## src/rtl/ram_access_ctrl.sv

```systemverilog
// Two-port round-robin arbiter and access sequencer for the 16x8 bus RAM.
// Each grant runs IDLE -> SETUP -> ACCESS -> ACK with registered strobes.
module ram_access_ctrl #(
    parameter int ADDR_W = 4,
    parameter int DATA_W = 8
) (
    input  logic              clk,
    input  logic              rst,
    input  logic              req0,
    input  logic              we0,
    input  logic [ADDR_W-1:0] addr0,
    input  logic [DATA_W-1:0] wdata0,
    output logic              ack0,
    input  logic              req1,
    input  logic              we1,
    input  logic [ADDR_W-1:0] addr1,
    input  logic [DATA_W-1:0] wdata1,
    output logic              ack1,
    output logic [DATA_W-1:0] rdata,
    output logic              busy,
    output logic [ADDR_W-1:0] ram_add_4,
    output logic              ram_in,
    output logic              ram_out,
    output logic [DATA_W-1:0] bus_wdata,
    output logic              bus_drive_en,
    input  logic [DATA_W-1:0] bus_rdata
);

    typedef enum logic [1:0] {
        IDLE   = 2'd0,
        SETUP  = 2'd1,
        ACCESS = 2'd2,
        ACK    = 2'd3
    } state_t;

    state_t            state;
    logic              rr;
    logic              port_q;
    logic              we_q;
    logic [DATA_W-1:0] wdata_q;

    logic              gnt_valid;
    logic              gnt_port;
    logic              gnt_we;
    logic [ADDR_W-1:0] gnt_addr;
    logic [DATA_W-1:0] gnt_wdata;

    // Arbitration: single requester wins, a tie goes to the favoured port
    always_comb begin
        gnt_valid = req0 | req1;
        gnt_port  = (req0 & req1) ? rr : req1;
        gnt_we    = gnt_port ? we1 : we0;
        gnt_addr  = gnt_port ? addr1 : addr0;
        gnt_wdata = gnt_port ? wdata1 : wdata0;
    end

    // Sequencer: state, request capture and all registered outputs
    always_ff @(posedge clk or posedge rst) begin
        if (rst) begin
            state        <= IDLE;
            rr           <= 1'b0;
            port_q       <= 1'b0;
            we_q         <= 1'b0;
            wdata_q      <= '0;
            ack0         <= 1'b0;
            ack1         <= 1'b0;
            rdata        <= '0;
            busy         <= 1'b0;
            ram_add_4    <= '0;
            ram_in       <= 1'b0;
            ram_out      <= 1'b0;
            bus_wdata    <= '0;
            bus_drive_en <= 1'b0;
        end else begin
            unique case (state)
                IDLE: begin
                    ack0 <= 1'b0;
                    ack1 <= 1'b0;
                    if (gnt_valid) begin
                        port_q    <= gnt_port;
                        we_q      <= gnt_we;
                        wdata_q   <= gnt_wdata;
                        ram_add_4 <= gnt_addr;
                        rr        <= ~gnt_port;
                        busy      <= 1'b1;
                        state     <= SETUP;
                    end
                end
                SETUP: begin
                    if (we_q) begin
                        ram_in       <= 1'b1;
                        bus_drive_en <= 1'b1;
                        bus_wdata    <= wdata_q;
                    end else begin
                        ram_out <= 1'b1;
                    end
                    state <= ACCESS;
                end
                ACCESS: begin
                    ram_in       <= 1'b0;
                    ram_out      <= 1'b0;
                    bus_drive_en <= 1'b0;
                    bus_wdata    <= '0;
                    if (!we_q) begin
                        rdata <= bus_rdata;
                    end
                    ack0  <= ~port_q;
                    ack1  <= port_q;
                    state <= ACK;
                end
                ACK: begin
                    ack0  <= 1'b0;
                    ack1  <= 1'b0;
                    busy  <= 1'b0;
                    state <= IDLE;
                end
                default: begin
                    state <= IDLE;
                end
            endcase
        end
    end

endmodule

```

## config.mk

```make
export PLATFORM = ihp-sg13g2
export DESIGN_NAME = ram_access_ctrl
export DESIGN_NICKNAME = d
export VERILOG_FILES = /design/src/rtl/ram_access_ctrl.sv
export SDC_FILE = /design/constraint.sdc
export NUM_CORES = 1
export LEC_CHECK = 0
export BUFFER_PORTS_ARGS = -buffer_cell sg13g2_buf_2
export CAP_MARGIN = 20
export CORE_MARGIN = 20
export CORE_UTILIZATION = 52
export CTS_BUF_LIST = sg13g2_buf_2
export DETAILED_ROUTE_END_ITERATION = 12
export PLACE_DENSITY_LB_ADDON = 0.08
export RECOVER_POWER = 50
export SKIP_CTS_REPAIR_TIMING = 1
export SYNTH_ARGS = -nofsm -noshare
export SYNTH_HDL_FRONTEND = slang
export SYNTH_SLANG_ARGS = --single-unit
```

## constraint.sdc

```tcl
create_clock -name clk -period 1.4 [get_ports clk]
set_input_delay 0.42 -clock clk [delete_from_list [all_inputs] [get_ports clk]]
set_output_delay 0.42 -clock clk [all_outputs]
set_load 0.01 [all_outputs]
```

## ihp-sg13g2_excerpts/config.mk

```make
# Some lines of ihp-sg13g2/config.mk
# The design's config.mk overrides what is set with ?=.
export DONT_USE_CELLS += \
sg13g2_lgcp_1 \
sg13g2_sighold \
sg13g2_slgcp_1 \
sg13g2_dfrbp_2
export IO_PLACER_V ?= Metal2
export IO_PLACER_H ?= Metal3
export CORE_MARGIN ?= 17.5
export PLACE_DENSITY ?= 0.65
export MIN_ROUTING_LAYER    ?= Metal2
export MAX_ROUTING_LAYER    ?= Metal5
```

## ihp-sg13g2_excerpts/tech.lef

```lef
# Some lines of ihp-sg13g2/lef/sg13g2_tech.lef
LAYER Metal2
  TYPE ROUTING ;
  DIRECTION VERTICAL ;
  PITCH 0.48 ;
  WIDTH 0.20 ;
END Metal2
LAYER Metal3
  TYPE ROUTING ;
  DIRECTION HORIZONTAL ;
  PITCH 0.42 ;
  WIDTH 0.20 ;
END Metal3
LAYER Metal4
  TYPE ROUTING ;
  DIRECTION VERTICAL ;
  PITCH 0.48 ;
  WIDTH 0.20 ;
END Metal4
LAYER Metal5
  TYPE ROUTING ;
  DIRECTION HORIZONTAL ;
  PITCH 0.42 ;
  WIDTH 0.20 ;
END Metal5
# Some lines of ihp-sg13g2/lef/sg13g2_stdcell.lef
SITE CoreSite
  CLASS CORE ;
  SIZE 0.48 BY 3.78 ;
END CoreSite
```

## ihp-sg13g2_excerpts/setRC.tcl

```tcl
# Some lines of ihp-sg13g2/setRC.tcl
# Resistance in kohm and capacitance in pF, per um of wire. Final timing uses extracted values instead.
set_layer_rc -layer Metal2 -resistance 2.53519E-03 -capacitance 1.69121E-04
set_layer_rc -layer Metal3 -resistance 1.54329E-03 -capacitance 1.82832E-04
set_layer_rc -layer Metal4 -resistance 6.31424E-04 -capacitance 1.66454E-04
set_layer_rc -layer Metal5 -resistance 6.84051E-04 -capacitance 8.57431E-05
set_wire_rc -signal -resistance 2.07259E-03 -capacitance 1.73072E-04
set_wire_rc -clock -resistance 2.48603E-03 -capacitance 1.44812E-04
```

## ihp-sg13g2_excerpts/cells.lib

```liberty
/* Parts of the Liberty data used for synthesis and timing (excerpt, values as in the source).
   Cells: for some kinds of gate, the type with the most total area after synthesis of the first
   run. It also covers part of the worst setup path after synthesis of the first run. Delay tables
   are given for some arcs of that path, cut to the rows and columns near its slews and loads.
   Everything else is left out. */
/* ihp-sg13g2/lib/sg13g2_stdcell_typ_1p20V_25C.lib */
library (sg13g2_stdcell_typ_1p20V_25C) {
  delay_model : table_lookup;
  capacitive_load_unit (1,pf);
  leakage_power_unit : "1pW";
  time_unit : "1ns";
  voltage_unit : "1V";
  nom_temperature : 25;
  nom_voltage : 1.2;
  operating_conditions (sg13g2_stdcell_typ_1p20V_25C) {
    process : 1;
    temperature : 25;
    voltage : 1.2;
  }
  lu_table_template (TIMING_DELAY_7x7ds1) {
    variable_1 : input_net_transition;
    variable_2 : total_output_net_capacitance;
  }
  cell (sg13g2_buf_2) {
    area : 9.072;
    pin (X) {
      direction : "output";
      function : "A";
      max_capacitance : 0.6;
      timing () {
        related_pin : "A";
        timing_sense : positive_unate;
        timing_type : combinational;
        cell_rise (TIMING_DELAY_7x7ds1) {
          index_1 ("0.0186, 0.0966, 0.174, 0.3294");
          index_2 ("0.001, 0.0468");
          values ( \
            "0.0560683, 0.126202", \
            "0.0935084, 0.164723", \
            "0.117733, 0.190429", \
            "0.152792, 0.229717" \
          );
        }
        cell_fall (TIMING_DELAY_7x7ds1) {
          index_1 ("0.0186, 0.0966, 0.174");
          index_2 ("0.001, 0.0468");
          values ( \
            "0.0610477, 0.122568", \
            "0.0973287, 0.160149", \
            "0.121182, 0.185907" \
          );
        }
      }
    }
    pin (A) {
      direction : "input";
      capacitance : 0.00261926;
      rise_capacitance : 0.002663;
      fall_capacitance : 0.00257552;
    }
  }
  cell (sg13g2_dfrbpq_1) {
    area : 48.9888;
    cell_leakage_power : 510.516;
    pin (Q) {
      direction : "output";
      function : "IQ";
      max_capacitance : 0.3;
    }
    pin (CLK) {
      direction : "input";
      capacitance : 0.00276968;
      rise_capacitance : 0.00296935;
      fall_capacitance : 0.00253673;
    }
    pin (D) {
      direction : "input";
      capacitance : 0.00141962;
      rise_capacitance : 0.00140953;
      fall_capacitance : 0.00142972;
    }
    pin (RESET_B) {
      direction : "input";
      capacitance : 0.00508666;
      rise_capacitance : 0.00509659;
      fall_capacitance : 0.00507838;
    }
    ff (IQ,IQN) {
      clear : "RESET_B'";
      clocked_on : "CLK";
      next_state : "D";
    }
  }
  cell (sg13g2_nand3_1) {
    area : 9.072;
    pin (Y) {
      direction : "output";
      function : "!(A*B*C)";
      max_capacitance : 0.3;
      timing () {
        related_pin : "B";
        timing_sense : negative_unate;
        timing_type : combinational;
        cell_rise (TIMING_DELAY_7x7ds1) {
          index_1 ("0.0186, 0.0966");
          index_2 ("0.001, 0.0234, 0.039");
          values ( \
            "0.0295372, 0.0930953, 0.136422", \
            "0.057047, 0.136423, 0.18092" \
          );
        }
      }
    }
    pin (A) {
      direction : "input";
      capacitance : 0.00287977;
      rise_capacitance : 0.00291574;
      fall_capacitance : 0.0028438;
    }
    pin (B) {
      direction : "input";
      capacitance : 0.00300949;
      rise_capacitance : 0.00311491;
      fall_capacitance : 0.00290407;
    }
    pin (C) {
      direction : "input";
      capacitance : 0.00297917;
      rise_capacitance : 0.00310025;
      fall_capacitance : 0.00285809;
    }
  }
  cell (sg13g2_nand4_1) {
    area : 10.8864;
    cell_leakage_power : 91.5718;
    pin (Y) {
      direction : "output";
      function : "!(A*B*C*D)";
      max_capacitance : 0.3;
    }
    pin (A) {
      direction : "input";
      capacitance : 0.00287103;
      rise_capacitance : 0.00290247;
      fall_capacitance : 0.00283958;
    }
    pin (B) {
      direction : "input";
      capacitance : 0.00301034;
      rise_capacitance : 0.00310698;
      fall_capacitance : 0.00291369;
    }
    pin (C) {
      direction : "input";
      capacitance : 0.00302907;
      rise_capacitance : 0.00313842;
      fall_capacitance : 0.00291972;
    }
    pin (D) {
      direction : "input";
      capacitance : 0.00299934;
      rise_capacitance : 0.00312127;
      fall_capacitance : 0.00287742;
    }
  }
  cell (sg13g2_nor2_2) {
    area : 10.8864;
    pin (Y) {
      direction : "output";
      function : "!(A+B)";
      max_capacitance : 0.3;
      timing () {
        related_pin : "A";
        timing_sense : negative_unate;
        timing_type : combinational;
        cell_rise (TIMING_DELAY_7x7ds1) {
          index_1 ("0.0186, 0.0966");
          index_2 ("0.0234, 0.039, 0.0648");
          values ( \
            "0.106203, 0.15156, 0.226241", \
            "0.136898, 0.183051, 0.258155" \
          );
        }
      }
    }
    pin (A) {
      direction : "input";
      capacitance : 0.00580332;
      rise_capacitance : 0.0057576;
      fall_capacitance : 0.00584904;
    }
    pin (B) {
      direction : "input";
      capacitance : 0.00560432;
      rise_capacitance : 0.00575112;
      fall_capacitance : 0.00545751;
    }
  }
  cell (sg13g2_o21ai_1) {
    area : 9.072;
    cell_leakage_power : 126.64;
    pin (Y) {
      direction : "output";
      function : "!((A1+A2)*B1)";
      max_capacitance : 0.3;
      timing () {
        related_pin : "A2";
        timing_sense : negative_unate;
        timing_type : combinational;
        cell_fall (TIMING_DELAY_7x7ds1) {
          index_1 ("0.0186, 0.0966");
          index_2 ("0.001, 0.0234");
          values ( \
            "0.0393224, 0.133673", \
            "0.0625656, 0.168741" \
          );
        }
      }
    }
    pin (A1) {
      direction : "input";
      capacitance : 0.00337155;
      rise_capacitance : 0.00346418;
      fall_capacitance : 0.00327892;
    }
    pin (A2) {
      direction : "input";
      capacitance : 0.0033406;
      rise_capacitance : 0.00352754;
      fall_capacitance : 0.00315366;
    }
    pin (B1) {
      direction : "input";
      capacitance : 0.00320963;
      rise_capacitance : 0.00329962;
      fall_capacitance : 0.00311964;
    }
  }
}
```

* Word-level counts from Yosys, hierarchy flattened
Cells that the tools add are included.
Word-level totals: bits of input ports 38, logic and storage cells 50, output and inout bits 26, flip-flop bits (word level) 38
Operators by class: muxes and demuxes 16, equal/unequal tests 6, reductions and logical operators 10, bitwise gates (word level) 5
Operators by type and width (count):
- $mux W8 | 2
- $pmux W8 S2 | 1
- $pmux W1 S2 | 5
- $reduce_and A2 Y1 | 5
- $pmux W2 S4 | 1
- $ne A2 B2 Y1 const B | 3
- $reduce_bool A2 Y1 | 3
- $mux W1 | 5
- $eq A2 B2 Y1 const B | 2
- $mux W4 | 1
- $not A1 Y1 | 3
- $eq A2 B1 Y1 const B | 1
- $logic_not A2 Y1 | 1
- $mux W2 | 1
- $reduce_or A2 Y1 | 1
- $and A1 B1 Y1 | 1
- $or A1 B1 Y1 | 1

* Logic depth before layout (Yosys ltp)
Gate-level depths: netlist of the first run.
word-level depth 3, depth in mapped cells 6, gate-level depth less buffers 3

* Worst setup path before layout of the first run
Ideal clock, no wire load.
kind in2reg, from input port req0, to register we_q, required time 1.279 ns, stages on the path 5, arrival 0.896 ns, setup time 0.121 ns, path slack 0.383 ns, buffers on the path 2, cells stage by stage buf_2 nor2_2 buf_2 o21ai_1 nand3_1
On the way: cells in the longest elaborated chain, start to end 3, elaborated cells on any way between the ends 5, classes of those cells mux (2); bitwise (2); reduce/logical (1)
RTL lines:
- start: declaration | RTL line 9 | input logic req0,
- $and A1 B1 Y1 | RTL line 51 | gnt_port = (req0 & req1) ? rr : req1;
- $mux W1 | RTL line 51
- $mux W1 | RTL line 52 | gnt_we = gnt_port ? we1 : we0;
- end signal: assignment | RTL line 81 | we_q <= gnt_we;
- end: declaration | RTL line 39 | logic we_q;
Several ways; a longest one is shown, not always the timed one. A chain may end at the register's enable or synchronous reset.

* Worst setup path in the final report of the first run
from register state[0], to register rdata[7]
On the way: cells in the longest elaborated chain, start to end 2
RTL lines:
- start: declaration | RTL line 36 | state_t state;
- start signal: assignment | RTL line 60 | state <= IDLE;
- start signal: assignment | RTL line 86 | state <= SETUP;
- start signal: assignment | RTL line 97 | state <= ACCESS;
- $eq A2 B2 Y1 | RTL line 75 | unique case (state)
- $reduce_and A2 Y1 (no source line)
- end signal: assignment | RTL line 105 | rdata <= bus_rdata;
- end: declaration | RTL line 19 | output logic [DATA_W-1:0] rdata,
No other way between the ends.

* Cells and area after synthesis of the first run, for the excerpt's cell types
Instances and area:
- dfrbpq_1 | count 38, area of all instances 1861.6 µm²
- nand4_1 | count 26, area of all instances 283.0 µm²
- o21ai_1 | count 28, area of all instances 254.0 µm²
- nand3_1 | count 15, area of all instances 136.1 µm²
- buf_2 | count 6, area of all instances 54.4 µm²
- nor2_2 | count 3, area of all instances 32.7 µm²
- other types (11) | count 56, area of all instances 623.8 µm²
- all cells | count 172, area of all instances 3245.6 µm²

* Worst setup path after synthesis of the first run, arc by arc
Ideal clock, no wire load.
Launch: kind in2reg, arrival at the input port 0.4200 ns
Arcs:
- buf_2 | arc A -> X, edge in and out fall -> fall, input slew 0.0000 ns, output load 0.0237 pF, arc delay 0.0827 ns
- nor2_2 | arc A -> Y, edge in and out fall -> rise, input slew 0.0481 ns, output load 0.0274 pF, arc delay 0.1294 ns
- buf_2 | arc A -> X, edge in and out rise -> rise, input slew 0.1310 ns, output load 0.0348 pF, arc delay 0.1574 ns
- o21ai_1 | arc A2 -> Y, edge in and out rise -> fall, input slew 0.0829 ns, output load 0.0029 pF, arc delay 0.0673 ns
- nand3_1 | arc B -> Y, edge in and out fall -> rise, input slew 0.0430 ns, output load 0.0014 pF, arc delay 0.0394 ns
At the end point: arrival 0.8962 ns, required time 1.2788 ns, path slack 0.3826 ns

==> results.py, run 1 <==
metrics = {
    "status": {
        "status": "finished clean",
    },
    "synth": {
        "yosysSeqAreaShare": 0.574,
        "synth_fp_nets": 210,
        "syn_inst": 172,
        "syn_area_per_cell_um2": 18.9,
        "syn_area_mm2": 0.00325,
        "yosys_warnings": 1,
        "yosysUniqueCellTypes": 17,
        "ys_seq_elements": 38,
    },
    "global_routing": {
        "grt_pass1_vias": 1648,
        "overflow": 0,
        "grt_max_degree": 9,
        "grt_pass1_wl_um": 10300,
        "antenna_found_initial": 0,
        "metal3_usage": 0.114,
        "grt.busiest_layer": "Metal2",
        "metal2_usage": 0.158,
        "track_usage": 0.0668,
        "metal4_usage": 0.000684,
    },
    "clocking": {
        "root_buffer": "buf_2",
        "cts_sinks": 38,
        "numCtsBuffers": 9,
        "cts_tree": "done",
        "clk_path_buf_depth": 2,
        "clock_latency_ns": 0.25,
        "htree_levels": 3,
        "path_clk_slew_ns": 0.05,
    },
    "setup_path": {
        "crit_slowest_cell": "nor2_1",
        "rr_startpoint": "state[0]",
        "startpoint_type": "flip-flop",
        "cp.arrival_ns": 1.23,
        "r2r_end": "rdata[7]",
        "worstSetupPathType": "flip-flop to flip-flop",
        "rr_worst_depth": 3,
        "worstPathCellList": "nand2b_1, nor2_1, mux2_1",
        "cp_max_fo": 8,
        "slowest_delay_ns": 0.36,
        "cp.required_ns": 1.53,
        "crit_path_end_kind": "flip-flop",
        "ff2ff_setup_slack_ns": 0.29,
    },
    "placed_design": {
        "dp_slack_ns": 0.239,
        "io_buffers": 63,
        "placed_cells": 248,
        "gp_congestion": 0.584,
        "dpl.hpwl_um": 5460,
    },
    "worst_hold_path": {
        "hold_end": "busy",
        "hold_path_class": "flip-flop to flip-flop",
        "min_from": "busy",
        "holdPathStages": 2,
    },
    "detailed_routing": {
        "drc": 0,
        "vias": 1626,
        "drtPass1Iterations": 4,
        "first_iter_violations": 121,
        "vias_per_cell": 6.28,
        "postRouteAntennaNets": 0,
        "wl_per_cell_um": 25.3,
        "drt-total-wl_um": 6550,
    },
    "final_layout": {
        "fin_nets": 297,
        "post-route-util": 0.654,
        "final_cell_mix": "buf_2 (69), dfrbpq_1 (38), buf_1 (31)",
        "layout.cells.non_filler": 259,
        "area_growth_pct": 20.0,
        "final_common_cell": "buf_2",
        "n_antenna_cell": 0,
        "drive_gt1_frac": 0.270,
    },
    "timing": {
        "finalHoldViolations": 0,
        "finalCritPeriodShare": 0.789,
        "tightestPinTransition_ns": 0.437,
        "slew_violations": 0,
        "grt_setup_unrepaired": "no",
        "max_freq_mhz": 905,
        "drv_fanout": 0,
        "setup-tns-final_ns": 0,
        "relSlewSlack": 0.826,
        "period_needed_ns": 1.11,
        "fin_ws_ns": 0.295,
        "setup_viol": 0,
        "skew_ns": 0.00682,
    },
    "die": {
        "die_area_mm2": 0.0142,
        "fp.dieH_um": 119,
        "fp.coreArea_mm2": 0.00595,
        "tap_cells": 0,
        "io_pins": 64,
        "rows": 20,
        "initial_utilization": 0.545,
        "die_x_um": 119,
    },
    "power_and_ir_drop": {
        "p_leak_nw": 150,
        "peakVddDrop_uv": 7620,
        "p_per_area_mw_per_mm2": 970,
    },
    "run": {
        "max_cap_violations": 0,
    },
}
==> worst max-delay path by stage <==
stage             start          to  slack, ns
2_1_floorplan       rst        ack0       0.11
6_report       state[0]    rdata[7]       0.29
3_3_place_gp        rst    state[0]       0.35
5_1_grt        state[0]    rdata[7]       0.19
4_1_cts        state[1]  wdata_q[0]       0.37
3_5_place_dp        rst        ack0       0.24
==> layout make-up <==
type / instances / area, um2
clock buffers: 9 / 81.6
clock inverters: 2 / 10.9
fillers: 297 / 2060
inverters: 5 / 27.2
multi-input cells: 114 / 1140
flip-flops and latches: 38 / 1860
repair buffers: 91 / 769
==> power by group <==
group / switching [W] / total, W / internal, W
Sequential: 0.000189 / 0.00229 / 0.00210
Clock: 0.000218 / 0.000349 / 0.000130
Combinational: 0.000626 / 0.00114 / 0.000512
Total: 0.00103 / 0.00378 / 0.00274
==> cells in the mapped netlist <==
cell	instances	share of area
o21ai_1	28	0.078
nor2b_1	3	0.0084
or2_1	2	0.0056
nand2b_1	2	0.0056
nand3_1	15	0.042
dfrbpq_1	38	0.57
buf_8	4	0.029
buf_2	6	0.017
mux2_1	8	0.045
inv_1	5	0.0084
a22oi_1	9	0.030
buf_4	3	0.013
buf_1	2	0.0045
nand2_1	14	0.031
a21oi_1	4	0.011
nor2_2	3	0.010
nand4_1	26	0.087
==> critical path: cells and delay by family (launching register included) <==
| kind | cells | cell delay, ns |
|---|---|---|
| AND/OR/NAND/NOR | 2 | 0.49 |
| flip-flops | 1 | 0.24 |
| multiplexers | 1 | 0.26 |
==> stage by stage <==
stage	total power [W]	cell area [um2]	hold WS, ns
after detailed placement	0.00348	3820	0.288
after CTS	0.00382	3910	0.304
after global routing	0.00400	3890	0.322
after global placement	0.00343	3810	0.275
after floorplan	0.00313	3250	0.272
final	0.00378	3890	0.302
==> sequential cells by signal, indices dropped and copies added (netlist names), 2 cells and up <==
name	count
ram_add_4	4
rdata	8
wdata_q	8
state	2
bus_wdata	8
==> cell families after synthesis <==
logic type             synth area share
multiplexers                     0.0447
AO/OA/AOI/OAI                     0.120
flip-flops                        0.574
buffers and inverters            0.0721
AND/OR/NAND/NOR                   0.190
==> routing by layer <==
layer / vias to the layer above / wire [um]
Metal5: - / 0
Metal2: 738 / 3010
Metal1: 838 / -
Metal3: 50 / 3350
Metal4: 0 / 192
Power figures use the tool's default switching activity.
==> run 2, diff against run 1 <==
- CORE_UTILIZATION: 52 -> 47
- clock period: 1.4 -> 1 ns (I/O delays scaled with it)
==> run 2 against run 1 <==
  * Global-route usage down 0.42 points
  * Cell area grew 1.2%
  * Clock-buffer cell count unchanged
  * Sequential share of layout area shrank 0.55 points
  * Clock power increased by 42%
  * Routed wire length up 7.3%
  * Utilization decreased by 5.3 points
  * Non-clock buffer count is 3 higher
  * Maximum frequency is 18% higher
  * Via count up 0.43%
  * Largest power group unchanged
==> results.py, run 2 (synthesis results as in run 1) <==
metrics = {
    "die": {
        "io_pins": 64,
        "rows": 21,
        "die_area_mm2": 0.0152,
        "tap_cells": 0,
        "fp.coreArea_mm2": 0.00655,
        "fp.dieH_um": 123,
        "initial_utilization": 0.495,
        "die_x_um": 123,
    },
    "timing": {
        "tightestPinTransition_ns": 0.296,
        "finalHoldViolations": 0,
        "relSlewSlack": 0.882,
        "setup-tns-final_ns": 0,
        "drv_fanout": 0,
        "setup_viol": 0,
        "finalCritPeriodShare": 0.937,
        "max_freq_mhz": 1070,
        "slew_violations": 0,
        "skew_ns": 0.00800,
        "period_needed_ns": 0.937,
    },
    "setup_path": {
        "cp.required_ns": 1.13,
        "worstSetupPathType": "flip-flop to flip-flop",
        "crit_path_end_kind": "flip-flop",
        "cp_max_fo": 8,
        "cp.arrival_ns": 1.07,
        "rr_startpoint": "state[0]",
        "startpoint": "state[0]",
        "startpoint_type": "flip-flop",
    },
    "worst_hold_path": {
        "hold_path_class": "primary input to flip-flop",
        "min_from": "bus_rdata[7]",
    },
    "clocking": {
        "clk_path_buf_depth": 2,
        "path_clk_slew_ns": 0.06,
        "numCtsBuffers": 9,
        "htree_levels": 3,
        "cts_sinks": 38,
        "root_buffer": "buf_2",
        "clock_latency_ns": 0.25,
        "cts_tree": "done",
    },
    "detailed_routing": {
        "postRouteAntennaNets": 0,
        "wl_per_cell_um": 26.8,
        "vias": 1633,
        "drtPass1Iterations": 4,
        "vias_per_cell": 6.23,
        "first_iter_violations": 86,
        "drt-total-wl_um": 7030,
        "drc": 0,
    },
    "placed_design": {
        "io_buffers": 63,
        "dpl.hpwl_um": 5650,
        "gp_congestion": 0.559,
    },
    "power_and_ir_drop": {
        "power.total_w": 0.00539,
        "p_leak_nw": 185,
        "p_per_area_mw_per_mm2": 1370,
        "peakVddDrop_uv": 5930,
    },
    "final_layout": {
        "final_cell_mix": "buf_2 (76), dfrbpq_1 (38), o21ai_1 (28)",
        "final_common_cell": "buf_2",
        "top_regs": "bus_wdata x8, rdata x8, wdata_q x8",
        "fin_nets": 300,
        "n_antenna_cell": 0,
        "drive_gt1_frac": 0.305,
        "area_growth_pct": 21.4,
    },
    "global_routing": {
        "track_usage": 0.0626,
        "grt_max_degree": 9,
        "grt_pass1_vias": 1665,
        "antenna_found_initial": 0,
        "overflow": 0,
        "grt_pass1_wl_um": 10500,
    },
    "status": {
        "status": "finished clean",
    },
    "run": {
        "max_cap_violations": 0,
    },
}
[run 2: cell count changes in the layout (fill, tap and decap cells not counted), sizes merged]
cell / before / now
buf: 100 / 103
[run 2: per-stage QoR]
stage	instance area, um2	cells	hold WS, ns	worst slack, ns	utilization
2_1_floorplan	3250	172	0.272	0.103	-
3_3_place_gp	3830	248	0.283	0.0736	0.585
3_5_place_dp	3830	248	0.278	0.0433	0.585
4_1_cts	3920	259	0.229	0.0213	0.599
5_1_grt	3940	262	0.210	-0.00145	0.601
6_report	3940	262	0.240	0.0631	0.601
[run 2: routing by layer]
layer / global-route usage / routed length [um] / up-vias
Metal1: - / - / 843
Metal2: 0.151 / 3560 / 746
Metal3: 0.104 / 3280 / 44
Metal4: 0.00154 / 193 / 0
Metal5: 0 / 0 / -
[run 2: power breakdown]
group	internal, W	switching, W
Clock	0.000183	0.000312
Combinational	0.000767	0.000914
Sequential	0.00294	0.000271
Total	0.00389	0.00150
[run 2: final timing paths]
path	to	slack [ns]	cells past startpoint
worst max-delay path	wdata_q[2]	0.06	4
worst min-delay path	rdata[7]	0.24	2
worst max register to register	wdata_q[2]	0.06	4
worst min register to register	ack0	0.30	2
max in group asynchronous	ram_add_4[3]	0.31	3
min in group asynchronous	ack0	0.39	2
[run 2: critical path: stages (launching register included)]
cell and delay (ns):
dfrbpq_1 0.25, nor2_2 0.18, buf_1 0.17, nand4_1 0.16, nand3_1 0.06
[run 2: area by class of cell]
cell class	count	area [um2]
Fill cell	349	2610
Sequential cell	38	1860
Multi-Input combinational cell	114	1150
Timing Repair Buffer	94	804
Clock buffer	9	81.6
Inverter	5	27.2
Clock inverter	2	10.9
